--- config.mk ---
export PLATFORM = asap7
export DESIGN_NAME = regwrite_trace_uart
export DESIGN_NICKNAME = d
export VERILOG_FILES = /design/src/rtl/regwrite_trace_uart.sv
export SDC_FILE = /design/constraint.sdc
export NUM_CORES = 1
export LEC_CHECK = 0
export ABC_CLOCK_PERIOD_IN_PS = 255
export BUFFER_PORTS_ARGS = -buffer_cell BUFx3_ASAP7_75t_R
export CORE_MARGIN = 1
export CORE_UTILIZATION = 35
export CORNER = BC
export CTS_CLUSTER_SIZE = 14
export DETAILED_ROUTE_END_ITERATION = 8
export SETUP_SLACK_MARGIN = 50.0
export SYNTH_ARGS = -nofsm -noshare
export SYNTH_HDL_FRONTEND = slang
export SYNTH_SLANG_ARGS = --single-unit
export TNS_END_PERCENT = 1
--- constraint.sdc ---
# times in ps, capacitances in fF
create_clock -name clock -period 255 [get_ports clock]
set_clock_uncertainty 15 [all_clocks]
set_input_delay 51 -clock clock [delete_from_list [all_inputs] [get_ports clock]]
set_output_delay 51 -clock clock [all_outputs]
set_load 2 [all_outputs]
--- src/rtl/regwrite_trace_uart.sv ---
// regwrite_trace_uart: queues non-zero regfile writes and streams them as 8N1 UART frames.
// Latency: entry visible the edge after the regfile_clock rise; start bit begins one cycle later.
// Backpressure: none upstream; events that find the FIFO full are dropped and counted. Option: TRACE_TIMESTAMP_EN.
module regwrite_trace_uart #(
    parameter int CLKS_PER_BIT = 434,
    parameter int FIFO_DEPTH   = 16
) (
    input  logic        clock,
    input  logic        reset,
    input  logic        regfile_clock,
    input  logic        ctrl_writeEnable,
    input  logic [4:0]  ctrl_writeReg,
    input  logic [31:0] data_writeReg,
    output logic        uart_tx,
    output logic        busy,
    output logic [7:0]  overflow_count
);

`ifdef TRACE_TIMESTAMP_EN
    localparam int         ENTRY_W = 53;
    localparam int         NBYTES  = 7;
    localparam logic [2:0] HDR     = 3'b110;
`else
    localparam int         ENTRY_W = 37;
    localparam int         NBYTES  = 5;
    localparam logic [2:0] HDR     = 3'b101;
`endif
    localparam int FRAME_W = NBYTES * 8;
    localparam int PTR_W   = $clog2(FIFO_DEPTH);
    localparam int BAUD_W  = $clog2(CLKS_PER_BIT);

    typedef enum logic [1:0] {S_IDLE, S_START, S_DATA, S_STOP} state_t;

    state_t               r_state, w_state_nxt;
    logic [FRAME_W-1:0]   r_shift, w_shift_nxt;
    logic [BAUD_W-1:0]    r_baud, w_baud_nxt;
    logic [2:0]           r_bit, w_bit_nxt;
    logic [2:0]           r_byte, w_byte_nxt;
    logic                 r_tx, w_tx_nxt;

    logic                 r_rfclk_q;
    logic [7:0]           r_ovf;
    logic [ENTRY_W-1:0]   r_mem [FIFO_DEPTH];
    logic [PTR_W:0]       r_wr_ptr, r_rd_ptr;

    logic                 w_event, w_empty, w_full, w_push, w_pop, w_drop, w_baud_end;
    logic [ENTRY_W-1:0]   w_entry, w_head;
    logic [FRAME_W-1:0]   w_frame;

    assign w_event = regfile_clock && !r_rfclk_q && ctrl_writeEnable && (ctrl_writeReg != 5'd0);
    assign w_empty = (r_wr_ptr == r_rd_ptr);
    assign w_full  = (r_wr_ptr[PTR_W] != r_rd_ptr[PTR_W]) &&
                     (r_wr_ptr[PTR_W-1:0] == r_rd_ptr[PTR_W-1:0]);
    // A pop in the same cycle frees the slot, so a full FIFO still accepts.
    assign w_push  = w_event && (!w_full || w_pop);
    assign w_drop  = w_event && w_full && !w_pop;
    assign w_head  = r_mem[r_rd_ptr[PTR_W-1:0]];
    assign w_baud_end = (r_baud == BAUD_W'(CLKS_PER_BIT - 1));

`ifdef TRACE_TIMESTAMP_EN
    logic [15:0] r_ts;
    assign w_entry = {r_ts, ctrl_writeReg, data_writeReg};
    assign w_frame = {w_head[44:37], w_head[52:45], w_head[7:0], w_head[15:8],
                      w_head[23:16], w_head[31:24], HDR, w_head[36:32]};

    always_ff @(posedge clock or negedge reset) begin
        if (!reset) begin
            r_ts <= 16'd0;
        end else if (regfile_clock && !r_rfclk_q) begin
            r_ts <= r_ts + 16'd1;
        end
    end
`else
    assign w_entry = {ctrl_writeReg, data_writeReg};
    // Byte 0 sits in the low bits so the shifter always transmits from bit 0.
    assign w_frame = {w_head[7:0], w_head[15:8], w_head[23:16], w_head[31:24],
                      HDR, w_head[36:32]};
`endif

    always_ff @(posedge clock) begin
        if (w_push) begin
            r_mem[r_wr_ptr[PTR_W-1:0]] <= w_entry;
        end
    end

    always_ff @(posedge clock or negedge reset) begin
        if (!reset) begin
            r_rfclk_q <= 1'b0;
            r_wr_ptr  <= '0;
            r_rd_ptr  <= '0;
            r_ovf     <= 8'd0;
        end else begin
            r_rfclk_q <= regfile_clock;
            if (w_push) begin
                r_wr_ptr <= r_wr_ptr + (PTR_W + 1)'(1);
            end
            if (w_pop) begin
                r_rd_ptr <= r_rd_ptr + (PTR_W + 1)'(1);
            end
            if (w_drop && (r_ovf != 8'hFF)) begin
                r_ovf <= r_ovf + 8'd1;
            end
        end
    end

    always_ff @(posedge clock or negedge reset) begin
        if (!reset) begin
            r_state <= S_IDLE;
            r_shift <= '0;
            r_baud  <= '0;
            r_bit   <= 3'd0;
            r_byte  <= 3'd0;
            r_tx    <= 1'b1;
        end else begin
            r_state <= w_state_nxt;
            r_shift <= w_shift_nxt;
            r_baud  <= w_baud_nxt;
            r_bit   <= w_bit_nxt;
            r_byte  <= w_byte_nxt;
            r_tx    <= w_tx_nxt;
        end
    end

    always_comb begin
        w_state_nxt = r_state;
        w_shift_nxt = r_shift;
        w_baud_nxt  = r_baud;
        w_bit_nxt   = r_bit;
        w_byte_nxt  = r_byte;
        w_tx_nxt    = r_tx;
        w_pop       = 1'b0;
        case (r_state)
            S_IDLE: begin
                w_tx_nxt = 1'b1;
                if (!w_empty) begin
                    w_pop       = 1'b1;
                    w_shift_nxt = w_frame;
                    w_baud_nxt  = '0;
                    w_bit_nxt   = 3'd0;
                    w_byte_nxt  = 3'd0;
                    w_tx_nxt    = 1'b0;
                    w_state_nxt = S_START;
                end
            end
            S_START: begin
                if (w_baud_end) begin
                    w_baud_nxt  = '0;
                    w_bit_nxt   = 3'd0;
                    w_tx_nxt    = r_shift[0];
                    w_state_nxt = S_DATA;
                end else begin
                    w_baud_nxt = r_baud + BAUD_W'(1);
                end
            end
            S_DATA: begin
                if (w_baud_end) begin
                    w_baud_nxt  = '0;
                    w_shift_nxt = r_shift >> 1;
                    if (r_bit == 3'd7) begin
                        w_tx_nxt    = 1'b1;
                        w_state_nxt = S_STOP;
                    end else begin
                        w_bit_nxt = r_bit + 3'd1;
                        w_tx_nxt  = r_shift[1];
                    end
                end else begin
                    w_baud_nxt = r_baud + BAUD_W'(1);
                end
            end
            S_STOP: begin
                if (w_baud_end) begin
                    w_baud_nxt = '0;
                    if (r_byte == 3'(NBYTES - 1)) begin
                        w_tx_nxt    = 1'b1;
                        w_state_nxt = S_IDLE;
                    end else begin
                        w_byte_nxt  = r_byte + 3'd1;
                        w_tx_nxt    = 1'b0;
                        w_state_nxt = S_START;
                    end
                end else begin
                    w_baud_nxt = r_baud + BAUD_W'(1);
                end
            end
            default: begin
                w_tx_nxt    = 1'b1;
                w_state_nxt = S_IDLE;
            end
        endcase
    end

    assign uart_tx        = r_tx;
    assign busy           = !w_empty || (r_state != S_IDLE);
    assign overflow_count = r_ovf;

endmodule

==> results by group, run 1 <==
Yosys
  – Post-Syn Instances: 3477
  – Simple-gate share of the synthesized area: 20.0%
  – Post-synthesis xor/xnor area fraction: 0.727%
  – FFs w/ async S/R, synth: 11.5%
  – Yosys warnings: 1
  – Sequential fraction of the synthesis area: 42.8%
  – Post-synth top area share: 36.6%
  – Post-synthesis compound-gate area fraction: 28.5%
  – Adder-Cell Fraction of Synth Area: 0%
  – FF+latch count, synth: 669
  – Top-count cell post-synth: NAND2x1
  – Largest cells by area after synthesis: DFFHQNx1 37%, NAND2x1 14%, OA21x2 11%
  – Top post-synthesis cells by count: 739 x NAND2x1, 592 x DFFHQNx1, 527 x OA21x2, 239 x INVx1, 218 x BUFx2
  – Avg Synthesized Cell Area: 0.136 µm²
  – Synth Flop Type: DFFHQNx1
  – Mapped Area: 471 µm²
  – Area leader, netlist: DFFHQNx1
  – Cell variety after synth: 41
  – Main combinational cell family by area after synthesis: compound AO/OA/AOI/OAI gates

Drt
  – Antenna Violating Nets Remaining: 0
  – DR DRC count: 0
  – Detailed-route wire length per cell: 2.82 µm
  – Routed vias: 32.4k
  – Wire length on M2: 4780 µm
  – Vias per cell: 7.96
  – Iteration-0 DRC Markers: 565
  – Post-Route WL: 11500 µm
  – Routed wl M3: 5670 µm
  – DR WL M4: 853 µm
  – 1st-pass router iterations: 4

Setup path
  – CP Class: register to output pin
  – Startpoint Class: register
  – Top delay family on crit path: simple AND/OR/NAND/NOR gates
  – Worst reg-to-reg path cell count: 8
  – Crit Path Max Fanout: 2
  – Crit path cell chain: XNOR2x1 > AND4x2 > AND3x4 > INVx6 > BUFx6f
  – Slowest stage delay, CP: 47 ps
  – CP max stage cell: DFFASRHQNx1
  – WP data required: 189 ps
  – Endpoint class of the critical path: output pin
  – Critical Path Source: r_wr_ptr[2]$_DFFE_PN0P_
  – Crit path buf inv count: 2
  – Worst path depth: 5
  – RR Startpoint: r_wr_ptr[2]$_DFFE_PN0P_
  – R2R setup slack: -19 ps
  – Critical R2R Capture: r_wr_ptr[4]$_DFFE_PN0P_
  – Endpoint arrival time on the critical path: 226 ps
  – Last element of the critical path: busy

Layout
  – Multi-input logic area: 234 µm²
  – Post-layout nets: 3752
  – Area of all sequential standard cells: 202 µm²
  – Final instance area: 531 µm²
  – Area grow syn2layout: 12.6%
  – Util after Layout: 39.7%
  – Finished Layout Cells: 4070
  – # diodes: 0
  – Share of post-route cells with drive strength above 1: 39.5%
  – Fill count: 6163

Global route
  – Grt M2 use: 22.1%
  – Global-route usage over all layers: 8.81%
  – M3 global-route usage: 18.2%
  – Overflow after GRT: 0
  – Pin count of the biggest net entering global routing: 55
  – Vias in the first global route: 27.4k
  – First-pass GRT wire length: 16500 µm
  – Busiest grt layer: M2
  – GRT M4 Usage: 1.38%

Die
  – Starting Density: 35.3%
  – Die H: 38.7 µm
  – Die width: 38.7 µm
  – Core area: 1340 µm²
  – I/O Pins: 51
  – Row count: 135
  – Die area: 1500 µm²

Run status
  – Failing checks: negative setup slack
  – Status: complete, but fails checks

STA
  – Setup Viol. Count Final: 522
  – Final slew viol count: 0
  – Final hold violation count: 0
  – Hold slack: 5.65 ps
  – Max_slew headroom: 44.9%
  – Setup tns final: -3481 ps
  – Final min period: 292 ps
  – Unrepaired setup endpoints after global routing: yes
  – Max Clk Rate: 3430 MHz
  – Final cycle utilization of the critical path: 114%
  – Setup slack after layout: -36.9 ps
  – Worst-margin pin slew: 176 ps

Place
  – Port Buffers: 50
  – Dpl cells: 3842
  – Gpl congestion: 0.546
  – Dpl cell area: 489 µm²
  – Pre-CTS setup slack: -14.0 ps
  – DPL Wire Length: 6840 µm

Power and ir drop
  – Clock network power share: 23.6%
  – Power Density: 27900 nW/µm²
  – VDD IR-drop max: 11.2 mV
  – Psw: 4.03 mW
  – Sw frac: 27.2%
  – Flop pwr share: 50.2%
  – Internal Power: 10.8 mW
  – Static leakage: 399 nW
  – Tot Pwr: 14.8 mW
  – Part of the power in combinational logic: 26.1%

Clock tree
  – CTS buffer count: 53
  – Later-pin clock latency in the skew report: 86 ps
  – TritonCTS clock tree: built
  – CTS Sinks: 669
  – Reg clk slew, reported paths: 11 ps
  – Clock H-tree levels: 2
  – CTS root buf: BUFx8
  – Clock tree buffer depth: 3

Worst hold path
  – Worst Hold Class: primary input to register

Run
  – MaxCap Viol Count: 0
-- how the worst min path moves through the flow --
stage / from / slack, ps / cells after the start / end
after floorplan: reset / 10 / 0 / uart_tx$_DFFE_PN1P_
after global placement: r_shift[0]$_DFFE_PN0P_ / 22 / 1 / r_shift[0]$_DFFE_PN0P_
after detailed placement: r_shift[0]$_DFFE_PN0P_ / 22 / 1 / r_shift[0]$_DFFE_PN0P_
after CTS: ctrl_writeReg[3] / 0.7 / 4 / r_mem[13][35]$_DFFE_PP_
after global routing: ctrl_writeReg[3] / 0.9 / 4 / r_mem[13][35]$_DFFE_PP_
final: ctrl_writeReg[3] / 6 / 4 / r_mem[13][35]$_DFFE_PP_
-- logic make-up after synthesis --
| logic type | after synthesis |
|---|---|
| AO/OA/AOI/OAI | 1164 |
| AND/OR/NAND/NOR | 1062 |
| flip-flops | 669 |
| buffers and inverters | 560 |
| XOR/XNOR | 21 |
| other | 1 |
-- worst reg2reg max path, stage delays in order (launching register included) --
cell and delay [ps]:
DFFASRHQNx1 47, XNOR2x1 20, AND4x2 33, BUFx3 17
BUFx6f 16, BUFx12f 14, AO211x2 41, BUFx3 27
XOR2x2 26
-- power groups by stage --
stage | clock (mW) | sequential (mW) | combinational [mW]
2_1_floorplan | 0 | 7.47 | 3.53
3_3_place_gp | 0 | 7.57 | 3.75
3_5_place_dp | 0 | 7.56 | 3.78
4_1_cts | 3.53 | 7.45 | 3.84
5_1_grt | 3.66 | 7.52 | 4.04
6_report | 3.51 | 7.45 | 3.87
-- registers in the layout, summed over array words and instances (netlist names) --
signal	flops
overflow_count	8
r_baud	9
r_bit	3
r_byte	3
r_mem	592
r_rd_ptr	5
r_rfclk_q	1
r_shift	40
r_state	2
r_wr_ptr	5
uart_tx	1
-- area by class of cell --
cell class,count,share of cell area [%]
tie cells,77,0.634
flip-flops and latches,669,38.0
inverters,241,2.03
clock inverters,3,0.170
multi-input cells,2247,44.1
well taps,338,1.86
repair buffers,422,9.87
clock buffers,73,3.37
-- cells in the final DEF (no fill, tap or decap), drive strengths merged --
| cell | n |
|---|---|
| OR4 | 13 |
| AO211 | 14 |
| OA211 | 206 |
| OA21 | 527 |
| OA221 | 13 |
| AOI211 | 61 |
| NAND2 | 739 |
| XOR2 | 2 |
| AND2 | 38 |
| AOI21 | 8 |
| OA33 | 1 |
| AND5 | 1 |
| NOR2 | 87 |
| AOI22 | 39 |
| AO22 | 1 |
| NAND3 | 1 |
| CKINVDC | 2 |
| BUF | 495 |
| INV | 242 |
| AND3 | 9 |
| OR2 | 68 |
| XNOR2 | 19 |
| DFFHQN | 592 |
| OR3 | 53 |
| AO21 | 118 |
| DFFASRHQN | 77 |
| OR5 | 4 |
| AO32 | 2 |
| AO221 | 36 |
| AND4 | 49 |
| AO33 | 1 |
| TIEHI | 77 |
| OAI21 | 137 |
-- what timing repair did --
action                     4_1_cts  5_1_grt
pin swaps                       68       52
resized for setup              119       81
setup endpoints to repair      676      677
gates cloned                    10       14
setup buffers                   10       36
hold endpoints to repair       662        0
hold buffers                    82        0
-- metal layers --
layer  up-vias  part of all wire [%]
M7           -                     0
M6           0                     0
M5           0                   1.4
M4         136                   7.4
M3        1482                    49
M2       18700                    42
M1       12100                     -
No activity file was read; power rests on OpenSTA's default activity.
==> run 2, diff against run 1 <==
REMOVE_ABC_BUFFERS = 1   (was unset)
==> results by group, run 2 (same netlist as run 1, synthesis figures left out) <==
Setup path
  – Critical Path Source: r_wr_ptr[2]$_DFFE_PN0P_
  – Crit Path Max Fanout: 2 (unchanged)
  – Endpoint arrival time on the critical path: 226 ps (about the same)
  – RR Startpoint: r_wr_ptr[2]$_DFFE_PN0P_
  – CP Class: register to output pin
  – Startpoint Class: register
  – Endpoint class of the critical path: output pin
  – WP data required: 189 ps (about the same)

Power and ir drop
  – Tot Pwr: 14.7 mW (-0.65%)
  – Power Density: 28000 nW/µm² (+0.34%)
  – VDD IR-drop max: 8.51 mV (-24%)
  – Static leakage: 393 nW (-1.5%)

Drt
  – DR DRC count: 0 (unchanged)
  – Iteration-0 DRC Markers: 673 (+19%)
  – Antenna Violating Nets Remaining: 0 (unchanged)
  – Vias per cell: 7.88 (-1.0%)
  – Post-Route WL: 11200 µm (-2.1%)
  – Routed vias: 32.0k (-1.3%)
  – Detailed-route wire length per cell: 2.77 µm (-1.8%)
  – 1st-pass router iterations: 5 (+1)

Die
  – I/O Pins: 51 (unchanged)
  – Row count: 135 (unchanged)
  – Core area: 1340 µm² (unchanged)
  – Die H: 38.7 µm (unchanged)
  – Die width: 38.7 µm (unchanged)
  – Starting Density: 35.3% (unchanged)
  – Die area: 1500 µm² (unchanged)

STA
  – Max_slew headroom: 53.6% (+8.7 points)
  – Hold slack: 8.60 ps (+2.95 ps)
  – Final hold violation count: 0 (unchanged)
  – Unrepaired setup endpoints after global routing: yes
  – Max Clk Rate: 3420 MHz (-0.11%)
  – Setup slack after layout: -37.2 ps (-0.313 ps)
  – Setup Viol. Count Final: 512 (-1.9%)
  – Setup tns final: -3843 ps (-362 ps)
  – Final cycle utilization of the critical path: 115% (+0.12 points)
  – Final slew viol count: 0 (unchanged)
  – Worst-margin pin slew: 149 ps (-27.8 ps)
  – Final min period: 292 ps (+0.313 ps)

Place
  – Gpl congestion: 0.557 (+1.9%)
  – DPL Wire Length: 7140 µm (+4.3%)
  – Port Buffers: 50 (unchanged)
  – Pre-CTS setup slack: -12.3 ps (+1.68 ps)

Layout
  – Commonest non-fill, non-tap cell in the layout: NAND2x1
  – Share of post-route cells with drive strength above 1: 38.9% (-0.57 points)
  – Area grow syn2layout: 11.5%
  – Most frequent cells in the layout: 737 x NAND2x1, 592 x DFFHQNx1, 527 x OA21x2, 236 x INVx1, 206 x OA211x2
  – Fill count: 6217 (+0.88%)
  – # diodes: 0 (unchanged)
  – Post-layout nets: 3744 (-0.21%)
  – Max reg flops: 592 (unchanged)
  – Util after Layout: 39.3% (-0.39 points)

Global route
  – Vias in the first global route: 27.9k (+1.6%)
  – First-pass GRT wire length: 16600 µm (+0.49%)
  – Overflow after GRT: 0 (unchanged)
  – Pin count of the biggest net entering global routing: 57 (+3.6%)
  – Global-route usage over all layers: 8.84% (+0.034 points)

Clock tree
  – Later-pin clock latency in the skew report: 80 ps (-6 ps)
  – CTS root buf: BUFx8
  – CTS buffer count: 53 (unchanged)
  – Clock tree buffer depth: 3 (unchanged)
  – CTS Sinks: 669 (unchanged)
  – Clock H-tree levels: 2 (unchanged)
  – Reg clk slew, reported paths: 12 ps (about the same)
  – TritonCTS clock tree: built

Run status
  – Failing checks: negative setup slack
  – Status: complete, but fails checks

Worst hold path
  – Worst Hold Class: primary input to register
  – Hold Crit Start: ctrl_writeReg[4]

Run
  – MaxCap Viol Count: 0 (unchanged)
==> run 2: cell count changes in the layout (fill, tap and decap cells not counted), moves of 6 or more <==
cell     delta
AND2x2      +6
BUFx6f     +20
NAND2x2    -13
AND2x4      -6
NAND2x1    +13
BUFx12f     -7
==> run 2: routing by layer <==
layer	vias to the layer above	wire length [µm]	GRT usage, %
M2	18300	4870	23.0
M7	-	0	0
M3	1472	5250	17.3
M5	0	172	1.15
M4	126	934	1.56
M6	0	0	0
M1	12000	-	-
==> run 2: stage by stage <==
step	area [µm²]	cells
after detailed placement	493	3878
after global placement	493	3878
after CTS	523	4046
after global routing	526	4058
final	526	4058
after floorplan	448	3234
==> run 2: power by group <==
group | leakage (nW) | switching, mW | internal, mW
registers | 87.5 | 1.05 | 6.39
logic | 288 | 1.44 | 2.44
clock network | 17.4 | 1.48 | 1.93
==> run 2: final timing paths <==
kind | depth (start not counted) | to | slack (ps)
max in group asynchronous | 5 | uart_tx$_DFFE_PN1P_ | 139
min in group asynchronous | 5 | r_shift[0]$_DFFE_PN0P_ | 10
max | 6 | busy | -37
min | 4 | r_mem[15][36]$_DFFE_PP_ | 9
max reg2reg | 11 | r_mem[13][7]$_DFFE_PP_ | -20
min reg2reg | 1 | r_shift[36]$_DFFE_PN0P_ | 23
==> run 2: layout make-up <==
cell class                      instances  area [µm²]  area share, %
Clock buffer                           72        17.8           3.39
Inverter                              241        10.7           2.04
Multi-Input combinational cell       2247         233           44.3
Sequential cell                       669         202           38.4
Tap cell                              338        9.86           1.87
Tie cell                               77        3.37          0.641
Timing Repair Buffer                  414        49.3           9.37
==> run 2: repair_timing <==
action	4_1_cts	5_1_grt
endpoints found under the setup margin	676	677
pin swaps	33	42
setup buffers	10	8
gates cloned	3	4
gates resized for setup	96	43
endpoints found under the hold margin	629	0
hold buffers	83	0
==> run 2: worst max-delay path, cell delays in order, from the launching register on <==
cell	delay, ps
DFFASRHQNx1	46
XNOR2x1	19
AND4x1	25
BUFx6f	14
AND3x4	22
INVx4	6
BUFx6f	12
==> run 3, diff against run 2 <==
BUFFER_PORTS_ARGS = -buffer_cell BUFx2_ASAP7_75t_R   (was -buffer_cell BUFx3_ASAP7_75t_R)
==> results by group, run 3 (same netlist as run 1, synthesis figures left out) <==
Run status
  – Status: complete, but fails checks
  – Failing checks: negative setup slack

Layout
  – Max reg flops: 592 (unchanged)
  – Commonest non-fill, non-tap cell in the layout: NAND2x1
  – Area grow syn2layout: 12.0%
  – # diodes: 0 (unchanged)
  – Fill count: 6233 (+0.26%)
  – Post-layout nets: 3754 (+0.27%)
  – Util after Layout: 39.5% (+0.17 points)
  – Share of post-route cells with drive strength above 1: 39.3% (+0.38 points)
  – Most frequent cells in the layout: 736 x NAND2x1, 592 x DFFHQNx1, 527 x OA21x2, 235 x INVx1, 206 x OA211x2

Global route
  – Vias in the first global route: 27.5k (-1.1%)
  – Global-route usage over all layers: 8.87% (+0.026 points)
  – Overflow after GRT: 0 (unchanged)
  – GRT M4 Usage: 1.67% (+0.11 points)
  – Busiest grt layer: M2
  – Grt M2 use: 23.5% (+0.45 points)
  – M3 global-route usage: 17.1% (-0.23 points)
  – First-pass GRT wire length: 16600 µm (about the same)
  – Pin count of the biggest net entering global routing: 65 (+14%)

Clock tree
  – Clock H-tree levels: 2 (unchanged)
  – Clock tree buffer depth: 3 (unchanged)
  – CTS Sinks: 669 (unchanged)
  – TritonCTS clock tree: built
  – CTS root buf: BUFx8
  – Reg clk slew, reported paths: 12 ps (about the same)
  – CTS buffer count: 53 (unchanged)
  – Later-pin clock latency in the skew report: 85 ps (+5 ps)

Power and ir drop
  – Static leakage: 393 nW (+0.16%)
  – Flop pwr share: 50.1% (-0.4 points)
  – Internal Power: 10.8 mW (+0.62%)
  – Psw: 4.03 mW (+1.5%)
  – Clock network power share: 23.7% (+0.6 points)
  – VDD IR-drop max: 8.79 mV (+3.2%)
  – Part of the power in combinational logic: 26.2% (-0.2 points)
  – Sw frac: 27.1% (+0.18 points)
  – Power Density: 28100 nW/µm² (+0.43%)
  – Tot Pwr: 14.9 mW (+0.87%)

Setup path
  – RR Startpoint: r_rd_ptr[0]$_DFFE_PN0P_
  – Startpoint Class: register
  – Critical Path Source: r_rd_ptr[0]$_DFFE_PN0P_
  – Endpoint arrival time on the critical path: 228 ps (+2 ps)
  – WP data required: 189 ps (about the same)
  – Crit Path Max Fanout: 2 (unchanged)
  – CP Class: register to output pin
  – CP max stage cell: DFFASRHQNx1
  – Endpoint class of the critical path: output pin
  – Slowest stage delay, CP: 48 ps (about the same)
  – Crit path cell chain: XNOR2x1 > AND4x2 > AND3x4 > INVx4 > BUFx6f

STA
  – Final min period: 294 ps (+1.84 ps)
  – Setup tns final: -10069 ps (-6226 ps)
  – Worst-margin pin slew: 98.6 ps (-49.9 ps)
  – Setup Viol. Count Final: 622 (+21%)
  – Setup slack after layout: -39.0 ps (-1.84 ps)
  – Final hold violation count: 0 (unchanged)
  – Max Clk Rate: 3400 MHz (-0.63%)
  – Max_slew headroom: 69.2% (+16 points)
  – Final slew viol count: 0 (unchanged)
  – Final cycle utilization of the critical path: 115% (+0.72 points)
  – Unrepaired setup endpoints after global routing: yes

Drt
  – Detailed-route wire length per cell: 2.77 µm (+0.18%)
  – DR DRC count: 0 (unchanged)
  – Routed vias: 32.2k (+0.67%)
  – Antenna Violating Nets Remaining: 0 (unchanged)
  – Post-Route WL: 11300 µm (+0.60%)
  – Vias per cell: 7.90 (+0.25%)
  – 1st-pass router iterations: 4 (-1)
  – Iteration-0 DRC Markers: 623 (-7.4%)

Worst hold path
  – Hold Crit Start: data_writeReg[10]
  – Worst Hold Class: primary input to register

Run
  – MaxCap Viol Count: 0 (unchanged)

Place
  – Port Buffers: 50 (unchanged)
  – Gpl congestion: 0.562 (+1.1%)
  – DPL Wire Length: 7090 µm (-0.67%)

Die
  – Die width: 38.7 µm (unchanged)
  – I/O Pins: 51 (unchanged)
  – Core area: 1340 µm² (unchanged)
  – Row count: 135 (unchanged)
  – Die H: 38.7 µm (unchanged)
  – Die area: 1500 µm² (unchanged)
  – Starting Density: 35.3% (unchanged)
==> run 3: cell count changes in the layout (fill, tap and decap cells not counted), sizes merged <==
cell,before,now
BUF,486,499
INV,241,243
OR3,53,54
CKINVDC,0,1
==> run 3: worst max-delay path, delay by kind of cell (launching register included) <==
kind | cells | cell delay, ps
simple gates | 2 | 57
flops | 1 | 48
buf+inv | 2 | 19
xor+xnor | 1 | 19
==> run 3: final cells by class <==
| class | count | area, µm² | area share [%] |
|---|---|---|---|
| clock inverter | 3 | 0.729 | 0.138 |
| multi-input combinational | 2248 | 233 | 44.2 |
| inverter | 241 | 10.7 | 2.02 |
| tap | 338 | 9.86 | 1.87 |
| clock buffer | 76 | 18.1 | 3.43 |
| sequential | 669 | 202 | 38.2 |
| timing repair buffer | 423 | 50.3 | 9.53 |
| tie | 77 | 3.37 | 0.638 |
==> run 3: timing repair <==
item                       CTS  global route
gates resized for setup    149            51
hold endpoints to repair   617             0
pin swaps                   62            45
hold buffers                95             0
setup buffers               14            12
gates cloned                10             5
setup endpoints to repair  677           677
==> run 3: worst paths after layout <==
path,cells after the start,slack (ps),to
setup / recovery,5,-39,busy
hold / removal,4,6,r_mem[6][10]$_DFFE_PP_
setup reg to reg,10,-39,r_mem[15][20]$_DFFE_PP_
hold reg to reg,1,23,r_shift[0]$_DFFE_PN0P_
max in group asynchronous,5,151,uart_tx$_DFFE_PN1P_
min in group asynchronous,5,7,r_shift[6]$_DFFE_PN0P_
==> run 3: metal layers <==
layer | wire length, µm | vias up
M7 | 0 | -
M6 | 0 | 0
M5 | 144 | 0
M4 | 955 | 114
M3 | 5240 | 1502
M2 | 4950 | 18500
M1 | - | 12100
==> run 3: stage by stage <==
step | setup WS (ps) | hold WS, ps | cell area, µm² | std cells
global placement | -22.5 | 22.9 | 489 | 3860
CTS | -43.7 | 0.334 | 523 | 4058
detailed placement | -22.8 | 23.2 | 489 | 3860
global route | -47.6 | 1.71 | 528 | 4075
floorplan | -2388 | 10.2 | 448 | 3234
finish | -39.0 | 6.45 | 528 | 4075
==> run 3: power groups by stage <==
stage                     registers, mW  logic (mW)  clock network [mW]
final                              7.44        3.90                3.52
after global routing               7.52        4.08                3.68
after CTS                          7.44        3.87                3.55
after detailed placement           7.56        3.78                   0
after global placement             7.57        3.76                   0
after floorplan                    7.50        3.40                   0
